## src/rtl/bcd_pkg.sv

```systemverilog
// Shared constants and helpers for the BCD counter/decoder datapath.
package bcd_pkg;

  localparam logic [3:0] BCD_MAX_DIGIT = 4'd9;
  localparam int         DEC_W         = 10;

  function automatic logic bcd_valid(input logic [3:0] nibble);
    return (nibble <= BCD_MAX_DIGIT);
  endfunction

endpackage

```

## src/rtl/bcd_digit_onehot.sv

```systemverilog
// Combinational BCD digit to one-hot decimal decoder; codes 10..15 decode to
// all-zero and raise invalid.
module bcd_digit_onehot
  import bcd_pkg::*;
(
  input  logic [3:0]       digit,
  output logic [DEC_W-1:0] onehot,
  output logic             invalid
);

  always_comb begin
    onehot  = '0;
    invalid = !bcd_valid(digit);
    if (!invalid) begin
      onehot = DEC_W'(1) << digit;
    end
  end

endmodule

```

## src/rtl/bcd_count_decoder.sv

```systemverilog
// N-digit BCD up/down counter with programmable terminal count, checked load,
// wrap/load-error pulses and per-digit one-hot decode of the registered count.
module bcd_count_decoder
  import bcd_pkg::*;
#(
  parameter int                  DIGITS   = 2,
  parameter logic [4*DIGITS-1:0] TERM_BCD = 8'h99
) (
  input  logic                    clk,
  input  logic                    rst,
  input  logic                    en,
  input  logic                    up,
  input  logic                    load,
  input  logic [4*DIGITS-1:0]     load_bcd,
  output logic [4*DIGITS-1:0]     count_bcd,
  output logic [DEC_W*DIGITS-1:0] dec_onehot,
  output logic                    wrap,
  output logic                    load_err
);

  logic [4*DIGITS-1:0]     count_q, count_d;
  logic                    wrap_q, wrap_d;
  logic                    load_err_q, load_err_d;

  logic [4*DIGITS-1:0]     inc_val, dec_val;
  logic                    inc_carry, dec_borrow;
  logic [DIGITS-1:0]       load_nib_invalid;
  logic                    load_ok;

  logic [DIGITS-1:0]       unused_count_invalid;
  logic [DEC_W*DIGITS-1:0] unused_load_onehot;

  for (genvar g = 0; g < DIGITS; g++) begin : g_digit
    bcd_digit_onehot u_count_dec (
      .digit   (count_q[4*g +: 4]),
      .onehot  (dec_onehot[DEC_W*g +: DEC_W]),
      .invalid (unused_count_invalid[g])
    );

    bcd_digit_onehot u_load_chk (
      .digit   (load_bcd[4*g +: 4]),
      .onehot  (unused_load_onehot[DEC_W*g +: DEC_W]),
      .invalid (load_nib_invalid[g])
    );
  end

  // With every nibble valid, a raw unsigned compare orders BCD values correctly.
  assign load_ok = (load_nib_invalid == '0) && (load_bcd <= TERM_BCD);

  // Nibble-wise ripple chains: carry/borrow only propagates through 9s/0s.
  always_comb begin
    inc_val    = count_q;
    dec_val    = count_q;
    inc_carry  = 1'b1;
    dec_borrow = 1'b1;
    for (int i = 0; i < DIGITS; i++) begin
      if (inc_carry) begin
        if (count_q[4*i +: 4] == BCD_MAX_DIGIT) begin
          inc_val[4*i +: 4] = 4'd0;
        end else begin
          inc_val[4*i +: 4] = count_q[4*i +: 4] + 4'd1;
          inc_carry         = 1'b0;
        end
      end
      if (dec_borrow) begin
        if (count_q[4*i +: 4] == 4'd0) begin
          dec_val[4*i +: 4] = BCD_MAX_DIGIT;
        end else begin
          dec_val[4*i +: 4] = count_q[4*i +: 4] - 4'd1;
          dec_borrow        = 1'b0;
        end
      end
    end
  end

  always_comb begin
    count_d    = count_q;
    wrap_d     = 1'b0;
    load_err_d = 1'b0;
    if (load) begin
      if (load_ok) begin
        count_d = load_bcd;
      end else begin
        load_err_d = 1'b1;
      end
    end else if (en) begin
      if (up) begin
        if (count_q == TERM_BCD) begin
          count_d = '0;
          wrap_d  = 1'b1;
        end else begin
          count_d = inc_val;
        end
      end else begin
        if (count_q == '0) begin
          count_d = TERM_BCD;
          wrap_d  = 1'b1;
        end else begin
          count_d = dec_val;
        end
      end
    end
  end

  always_ff @(posedge clk) begin
    if (rst) begin
      count_q    <= '0;
      wrap_q     <= 1'b0;
      load_err_q <= 1'b0;
    end else begin
      count_q    <= count_d;
      wrap_q     <= wrap_d;
      load_err_q <= load_err_d;
    end
  end

  assign count_bcd = count_q;
  assign wrap      = wrap_q;
  assign load_err  = load_err_q;

endmodule
```

## config.mk

```make
export PLATFORM = ihp-sg13g2
export DESIGN_NAME = bcd_count_decoder
export DESIGN_NICKNAME = d
export VERILOG_FILES = /design/src/rtl/bcd_pkg.sv /design/src/rtl/bcd_digit_onehot.sv /design/src/rtl/bcd_count_decoder.sv
export SDC_FILE = /design/constraint.sdc
export NUM_CORES = 1
export LEC_CHECK = 0
export ABC_AREA = 1
export BUFFER_PORTS_ARGS = -buffer_cell sg13g2_buf_1
export CORE_MARGIN = 18
export CORE_UTILIZATION = 56
export CTS_BUF_LIST = sg13g2_buf_8
export CTS_CLUSTER_DIAMETER = 30
export DETAILED_ROUTE_END_ITERATION = 12
export HOLD_SLACK_MARGIN = 0.06
export PLACE_DENSITY = 0.82
export SLEW_MARGIN = 20
export SYNTH_ARGS = -nofsm -noshare
export SYNTH_HDL_FRONTEND = slang
export SYNTH_HIERARCHICAL = 1
export SYNTH_SLANG_ARGS = --single-unit
```

## constraint.sdc

```tcl
create_clock -name clk -period 1.33 [get_ports clk]
set_input_delay 0.266 -clock clk [delete_from_list [all_inputs] [get_ports clk]]
set_output_delay 0.266 -clock clk [all_outputs]
set_load 0.01 [all_outputs]
```

## Word-level counts from Yosys, hierarchy flattened

Cells that the tools add are included.

- Output and inout bits: 30
- Bits of input ports: 13
- Flip-flop bits (word level): 10
- Logic and storage cells: 55

- Reductions and logical operators: 13
- Add/subtract/negate cells: 4
- Equal/unequal tests: 5
- Magnitude comparators: 5
- Muxes and demuxes: 20
- Shift operators: 2
- Bitwise operators: 2

Operator list:

| operator | count |
|---|---|
| $mux W8 | 6 |
| $mux W4 | 6 |
| $mux W10 | 2 |
| $shl A1 B4 Y10 const A | 2 |
| $le A4 B4 Y1 const B | 4 |
| $add A4 B1 Y4 const B | 2 |
| $eq A4 B4 Y1 const B | 2 |
| $eq A8 B8 Y1 const B | 1 |
| $le A8 B8 Y1 const B | 1 |
| $logic_not A4 Y1 | 2 |
| $logic_not A8 Y1 | 1 |
| $sub A4 B1 Y4 const B | 2 |
| $mux W1 | 6 |
| $ne A4 B1 Y1 const B | 1 |
| $reduce_and A4 Y1 | 1 |
| $reduce_bool A4 Y1 | 1 |
| $reduce_or A3 Y1 | 1 |
| $logic_not A1 Y1 | 2 |
| $logic_not A2 Y1 | 1 |
| $ne A2 B1 Y1 const B | 1 |
| $not A1 Y1 | 2 |
| $reduce_and A2 Y1 | 1 |
| $reduce_bool A2 Y1 | 1 |
| $reduce_or A2 Y1 | 1 |
| $logic_and A1 B1 Y1 | 1 |

## Depth between registers and ports, before layout

Gate-level depths: netlist (run 1).

- Depth in word-level cells: 7
- Mapped depth: 9
- Gate-level depth less buffers: 9

## By module

Netlist (run 1), hierarchy kept.

Modules (own cells, without submodules):

| module | cells each | seq. area each (um^2) | area each (um^2) | instances |
|---|---|---|---|---|
| bcd_count_decoder | 139 | 489.9 | 1,574.9 | 1 |
| bcd_digit_onehot at g_digit[0].u_load_chk ... | 22 | 0.0 | 190.5 | 3 |
| bcd_digit_onehot at g_digit[0].u_count_dec | 22 | 0.0 | 194.1 | 1 |

## Least setup slack after synthesis (run 1)

No wires, ideal clock.

- Path kind: in2reg
- Start point: in load_bcd[6]
- End point: reg count_q[5], in the netlist count_bcd[5]
- Arrival time: 0.913 ns
- Required time: 1.212 ns
- Stages: 9
- Buffers on the path: 0
- Setup slack: 0.299 ns
- Setup time: 0.118 ns
- Cell sequence: inv_4 > a21oi_1 > inv_1 > a21oi_1 > inv_1 > nand3_1 > nor2b_2 > nand2_1 > nor2b_1

- Longest elaborated chain between the ends: 6
- Elaborated cells on any way between the ends: 7
- Those cells by class: order compare (2); eq/ne (1); reduce/logical (4)

Ends and longest elaborated chain:

| element | RTL line | text |
|---|---|---|
| start: declaration | bcd_count_decoder.sv:14 | `input logic [4*DIGITS-1:0] load_bcd,` |
| $le A4 B4 Y1 | bcd_pkg.sv:8 | `return (nibble <= BCD_MAX_DIGIT);` |
| $logic_not A1 Y1 | bcd_digit_onehot.sv:13 | `invalid = !bcd_valid(digit);` |
| net load_nib_invalid[1] | bcd_count_decoder.sv:27 | `logic [DIGITS-1:0] load_nib_invalid;` |
| $logic_not A2 Y1 | bcd_count_decoder.sv:48 | `assign load_ok = (load_nib_invalid == '0) && (load_bcd <= TERM_BCD);` |
| $logic_and A1 B1 Y1 | bcd_count_decoder.sv:48 |  |
| $ne A2 B1 Y1 (no source line) | - |  |
| $reduce_and A4 Y1 (no source line) | - |  |
| end signal: assignment | bcd_count_decoder.sv:111 | `count_q <= count_d;` |
| end: declaration | bcd_count_decoder.sv:21 | `logic [4*DIGITS-1:0] count_q, count_d;` |

The timed path passes the listed nets, and every way through them passes these cells.
A chain may end at the register's enable or synchronous reset.

## Worst setup path in the final report (run 1)

- Start point: reg count_q[0], in the netlist count_bcd[0]
- End point: out dec_onehot[7]

- Longest elaborated chain between the ends: 2
- Elaborated cells on any way between the ends: 3
- Those cells by class: order compare (1); shift (1); mux (1)

Ends and longest elaborated chain:

| element | RTL line | text |
|---|---|---|
| $le A4 B4 Y1 or $shl A1 B4 Y10 (tied branches) | bcd_pkg.sv:8, bcd_digit_onehot.sv:15 |  |
| $mux W10 * | bcd_digit_onehot.sv:14 | `if (!invalid) begin` |
| end: declaration | bcd_count_decoder.sv:16 | `output logic [DEC_W*DIGITS-1:0] dec_onehot,` |

Every way passes the cells marked *; elsewhere a longest branch is shown, timed or not.

==> flow_metrics.env, run 1 <==
export IMPL_crit_family="buffers and inverters"
export IMPL_diodes=0
export IMPL_utilization=0.7430
export IMPL_ir_drop_v=0.006867
export IMPL_route_metal4_wl_um=81
export IMPL_grt_max_degree=9
export IMPL_fanout_violations=0
export IMPL_portBuffers=42
export IMPL_cpPeakStageDelay_ns=0.26
export IMPL_cp_data_required_time_ns=1.06
export IMPL_rows=15
export IMPL_cp_arrival_ns=0.87
export IMPL_gr_total_overflow=0
export IMPL_metal3_usage=0.1092
export IMPL_share_comb_of_total_power=0.310
export IMPL_avgSynthCellArea_um2=10.71
export IMPL_antenna_found_initial=0
export IMPL_post_cts_setup_buffer_count=0
export IMPL_avgViaCountPerCell=5.129
export IMPL_fmax_ghz=0.8786
export IMPL_status="completed"
export IMPL_synthCells=189
export IMPL_hold_buffers=0
export IMPL_crit_path_end_kind="output pin"
export IMPL_fin_nets=264
export IMPL_reg2reg_from="count_bcd[2]"
export IMPL_die_h_um=96.13
export IMPL_drtAntennaViolNets=0
export IMPL_startpoint_type="flip-flop"
export IMPL_fin_setup_tns_ns=0
export IMPL_cpMostUsedCell="buf_1"
export IMPL_cp_max_fo=7
export IMPL_clkTransAtPathRegs_ns=0.03
export IMPL_cp_num_buf_inv=2
export IMPL_p_clk_frac=0.235
export IMPL_clkLatencyLatePin_ns=0.12
export IMPL_grt_pass1_wl_um=7365
export IMPL_switching_share=0.2954
export IMPL_area_growth_pct=23.84
export IMPL_hold_viol_final=0
export IMPL_clk_path_buf_depth=2
export IMPL_tapCellCount=0
export IMPL_p_seq_frac=0.454
export IMPL_fp_dieArea_mm2=0.009241
export IMPL_finClkSkew_ns=0.0009654
export IMPL_tightest_slew_ns=0.2176
export IMPL_cts_tree="built"
export IMPL_cts_root_buffer="buf_8"
export IMPL_grt_busiest_layer="Metal2"
export IMPL_min_period_over_period=0.8558
export IMPL_pwr_density_cell_mw_per_mm2=414.3
export IMPL_syn_area_mm2=0.002025
export IMPL_firstDrtPassIters=4
export IMPL_p_switching_uw=306.9
export IMPL_path_cells="buf_1 -> nand2_1 -> nor2_1 -> buf_1"
export IMPL_ctsResizeCount=0
export IMPL_slew_headroom=0.9132
export IMPL_wl_metal3_um=2046
export IMPL_wl_per_cell_um=17.58
export IMPL_numCtsBuffers=3
export IMPL_drcViolationCount=0
export IMPL_min_from="rst"
export IMPL_yosysWarnings=7
export IMPL_dr_total_vias=1277
export IMPL_cap_violations=0
export IMPL_cp_slowest_cell="dfrbpq_1"
export IMPL_hold_class="in -> reg"
export IMPL_p_int_uw=731.9
export IMPL_core_mm2=0.003375
export IMPL_drt_wl_total_um=4378
export IMPL_final_common_cell="buf_1"
export IMPL_drive_above_1_share=0.1526
export IMPL_start_util=0.6000
export IMPL_dpl_cell_count=246
export IMPL_finalSetupViolCount=0
export IMPL_track_usage=0.06978
export IMPL_cts_sinks=10
export IMPL_dp_hpwl_um=3628
export IMPL_layout_cells_most_common_list="buf_1 (49), nand2_1 (41), nor2_1 (40)"
export IMPL_die_x_um=96.13
export IMPL_ioPinCount=43
export IMPL_cts_htree_levels=1
export IMPL_metal4_usage=0
export IMPL_drt_metal2_wl_um=2250
export IMPL_drt_initial_drc_count=109
export IMPL_worstSetupStartpoint="count_bcd[0]"
export IMPL_criticalPathCategory="reg -> out"
export IMPL_grt_pass1_vias=1293
export IMPL_period_minus_slack_ns=1.138
export IMPL_p_leak_uw=0.06361
export IMPL_rsz0062_at_grt="false"
export IMPL_gp_congestion=0.5375
export IMPL_final_cells=249
export IMPL_use_metal2=0.1793
export IMPL_slew_viol_final=0
[area by class of cell]
class	instances	area, um^2
inverter	30	250.4
sequential	10	489.9
timing repair buffer	49	355.6
clock buffer	3	70.76
tie	10	72.58
multi-input combinational	147	1268
fill	190	867.3
[worst register-to-register path, delay by kind of cell (launching register included)]
kind,cells,stage delay [ns]
simple gates,7,0.70
flops,1,0.24
buf+inv,1,0.07
[metrics by stage]
step / total power (uW) / worst slack [ns] / hold slack, ns / area [um^2]
6_report: 1039 / 0.1918 / 0.3072 / 2508
5_1_grt: 1100 / 0.09739 / 0.3257 / 2508
4_1_cts: 1046 / 0.1966 / 0.3051 / 2508
3_5_place_dp: 791.8 / 0.09623 / 0.3783 / 2437
3_3_place_gp: 784.1 / 0.1267 / 0.3739 / 2437
2_1_floorplan: 691.2 / 0.3093 / 0.3187 / 2090
[registers in the layout, indices dropped and copies added, names as in the netlist]
| signal | cells |
|---|---|
| count_bcd | 8 |
| load_err | 1 |
| wrap | 1 |
[metal layers]
metal   vias up  share of wire
Metal1      700              -
Metal3       20           0.47
Metal5        -              0
Metal4        0          0.019
Metal2      557           0.51
[worst paths after layout]
path | to | slack (ns) | depth (start not counted)
hold / removal | count_bcd[0] | 0.31 | 2
setup reg to reg | count_bcd[6] | 0.21 | 8
hold reg to reg | count_bcd[0] | 0.39 | 2
setup / recovery | dec_onehot[7] | 0.19 | 4
[power by group through the flow]
| stage | clock network (uW) | logic [uW] | registers (uW) |
|---|---|---|---|
| floorplan | 0 | 206 | 485 |
| global placement | 0 | 311 | 473 |
| detailed placement | 0 | 318 | 474 |
| CTS | 251 | 322 | 472 |
| global route | 263 | 362 | 476 |
| finish | 244 | 323 | 472 |
Note: power is estimated with default switching activity, not from simulation.
==> run 2, diff against run 1 <==
==> constraint.sdc (replaced) <==
create_clock -name clk -period 1.33 [get_ports clk]
set_input_delay 0.133 -clock clk [delete_from_list [all_inputs] [get_ports clk]]
set_output_delay 0.133 -clock clk [all_outputs]
set_load 0.01 [all_outputs]
==> run 2 against run 1 <==
  * Power shrank 0.25%
  * Count of clock-buffer cells in the layout is the same
  * Die area is the same
  * Clock power is essentially flat
  * Cell count shrank 0.40%
  * Register-to-register slack gained 0.03 ns
  * Sequential power is essentially flat
  * Core utilization shrank 0.22 points
  * Non-clock buffer count shrank 1
  * Critical path type is now reg -> reg
  * Largest cell class unchanged
  * Largest power group unchanged
==> flow_metrics.env, run 2 (same netlist as run 1, synthesis figures left out) <==
export IMPL_status="completed"
export IMPL_firstDrtPassIters=4
export IMPL_antenna_found_initial=0
export IMPL_clkTransAtPathRegs_ns=0.03
export IMPL_diodes=0
export IMPL_criticalPathCategory="reg -> reg"
export IMPL_die_x_um=96.13
export IMPL_cts_htree_levels=1
export IMPL_hold_viol_final=0
export IMPL_drive_above_1_share=0.1532
export IMPL_post_place_ws_ns=0.1914
export IMPL_cp_data_required_time_ns=1.34
export IMPL_finClkSkew_ns=0.001524
export IMPL_p_leak_uw=0.06310
export IMPL_rsz0062_at_grt="false"
export IMPL_rows=15
export IMPL_multiInputGateArea_mm2=0.001268
export IMPL_track_usage=0.07208
export IMPL_ctsResizeCount=0
export IMPL_crit_path_end_kind="flip-flop"
export IMPL_cp_arrival_ns=1.10
export IMPL_period_minus_slack_ns=1.089
export IMPL_p_switching_uw=305.1
export IMPL_p_total_uw=1036
export IMPL_pwr_density_cell_mw_per_mm2=414.5
export IMPL_cts_root_buffer="buf_8"
export IMPL_grt_max_degree=9
export IMPL_grt_pass1_vias=1301
export IMPL_drtAntennaViolNets=0
export IMPL_fin_nets=263
export IMPL_finalSetupViolCount=0
export IMPL_clk_path_buf_depth=2
export IMPL_drt_initial_drc_count=138
export IMPL_fmax_ghz=0.9183
export IMPL_cap_violations=0
export IMPL_share_comb_of_total_power=0.311
export IMPL_switching_share=0.2944
export IMPL_worst_slack_ns=0.2411
export IMPL_min_period_over_period=0.8187
export IMPL_fill_cells=189
export IMPL_hold_class="in -> reg"
export IMPL_dp_hpwl_um=3928
export IMPL_start_util=0.6000
export IMPL_post_cts_setup_buffer_count=0
export IMPL_avgViaCountPerCell=5.258
export IMPL_ioPinCount=43
export IMPL_area_sequential_um2=489.9
export IMPL_cts_sinks=10
export IMPL_numCtsBuffers=3
export IMPL_ir_drop_v=0.007731
export IMPL_tapCellCount=0
export IMPL_drt_wl_total_um=4509
export IMPL_gp_congestion=0.5377
export IMPL_slew_viol_final=0
export IMPL_area_growth_pct=23.48
export IMPL_p_int_uw=731.2
export IMPL_fanout_violations=0
export IMPL_slew_headroom=0.9031
export IMPL_final_common_cell="buf_1"
export IMPL_portBuffers=42
export IMPL_p_clk_frac=0.234
export IMPL_drcViolationCount=0
export IMPL_cts_tree="built"
export IMPL_die_h_um=96.13
export IMPL_tightest_slew_ns=0.2431
export IMPL_layout_cells_most_common_list="buf_1 (48), nand2_1 (41), nor2_1 (40)"
export IMPL_final_area_mm2=0.002500
export IMPL_cp_max_fo=8
export IMPL_core_mm2=0.003375
export IMPL_post_dp_cell_area_mm2=0.002429
export IMPL_hold_buffers=0
export IMPL_clkLatencyLatePin_ns=0.12
export IMPL_startpoint_type="flip-flop"
export IMPL_p_seq_frac=0.455
export IMPL_wl_per_cell_um=18.18
export IMPL_fp_dieArea_mm2=0.009241
export IMPL_grt_pass1_wl_um=7531
export IMPL_dr_total_vias=1304
export IMPL_fin_setup_tns_ns=0
export IMPL_rrSetupSlack_ns=0.24
export IMPL_gr_total_overflow=0
export IMPL_largest_register_ffs=8
==> run 2: changes by cell type in the layout (fill, tap and decap cells not counted), sizes merged <==
| cell | delta |
|---|---|
| buf | -1 |
==> run 2: cell type report <==
| type | instances | share of cell area |
|---|---|---|
| Multi-Input combinational cell | 147 | 0.5073 |
| Timing Repair Buffer | 48 | 0.1393 |
| Sequential cell | 10 | 0.1959 |
| Inverter | 30 | 0.1001 |
| Tie cell | 10 | 0.02903 |
| Clock buffer | 3 | 0.02830 |
==> run 2: worst paths after layout <==
check | startpoint | end | cells after the start
max reg2reg | count_bcd[3] | count_bcd[5] | 7
min reg2reg | count_bcd[4] | count_bcd[4] | 2
min | rst | count_bcd[0] | 2
max | count_bcd[3] | count_bcd[5] | 7
==> run 2: routing by layer <==
layer	wire [um]	vias to the layer above	part of all wire	GRT usage
Metal1	-	705	-	-
Metal2	2318	564	0.51	0.1928
Metal3	1990	35	0.44	0.1052
Metal4	200	0	0.044	0.002693
Metal5	0	-	0	0
==> run 2: through the flow <==
stage,hold WS (ns),instances,utilization
final,0.1744,248,0.7409
after global routing,0.1918,248,0.7409
after CTS,0.1732,248,0.7409
after detailed placement,0.3061,245,0.7199
after global placement,0.3079,245,0.7199
after floorplan,0.1857,198,-
==> run 2: worst max-delay path, stage by stage, from the launching register on <==
cell and delay, ns:
dfrbpq_1 0.31, nand2_1 0.09, nor2_1 0.11, nor3_2 0.07
nor2_2 0.09, nor2b_2 0.15, nand2_1 0.07, nor2b_1 0.08
==> run 2: power groups by stage <==
| stage | logic [uW] | clock network [uW] | registers [uW] |
|---|---|---|---|
| 3_3_place_gp | 309 | 0 | 473 |
| 4_1_cts | 325 | 247 | 472 |
| 2_1_floorplan | 206 | 0 | 485 |
| 5_1_grt | 364 | 262 | 475 |
| 6_report | 322 | 242 | 472 |
| 3_5_place_dp | 322 | 0 | 475 |
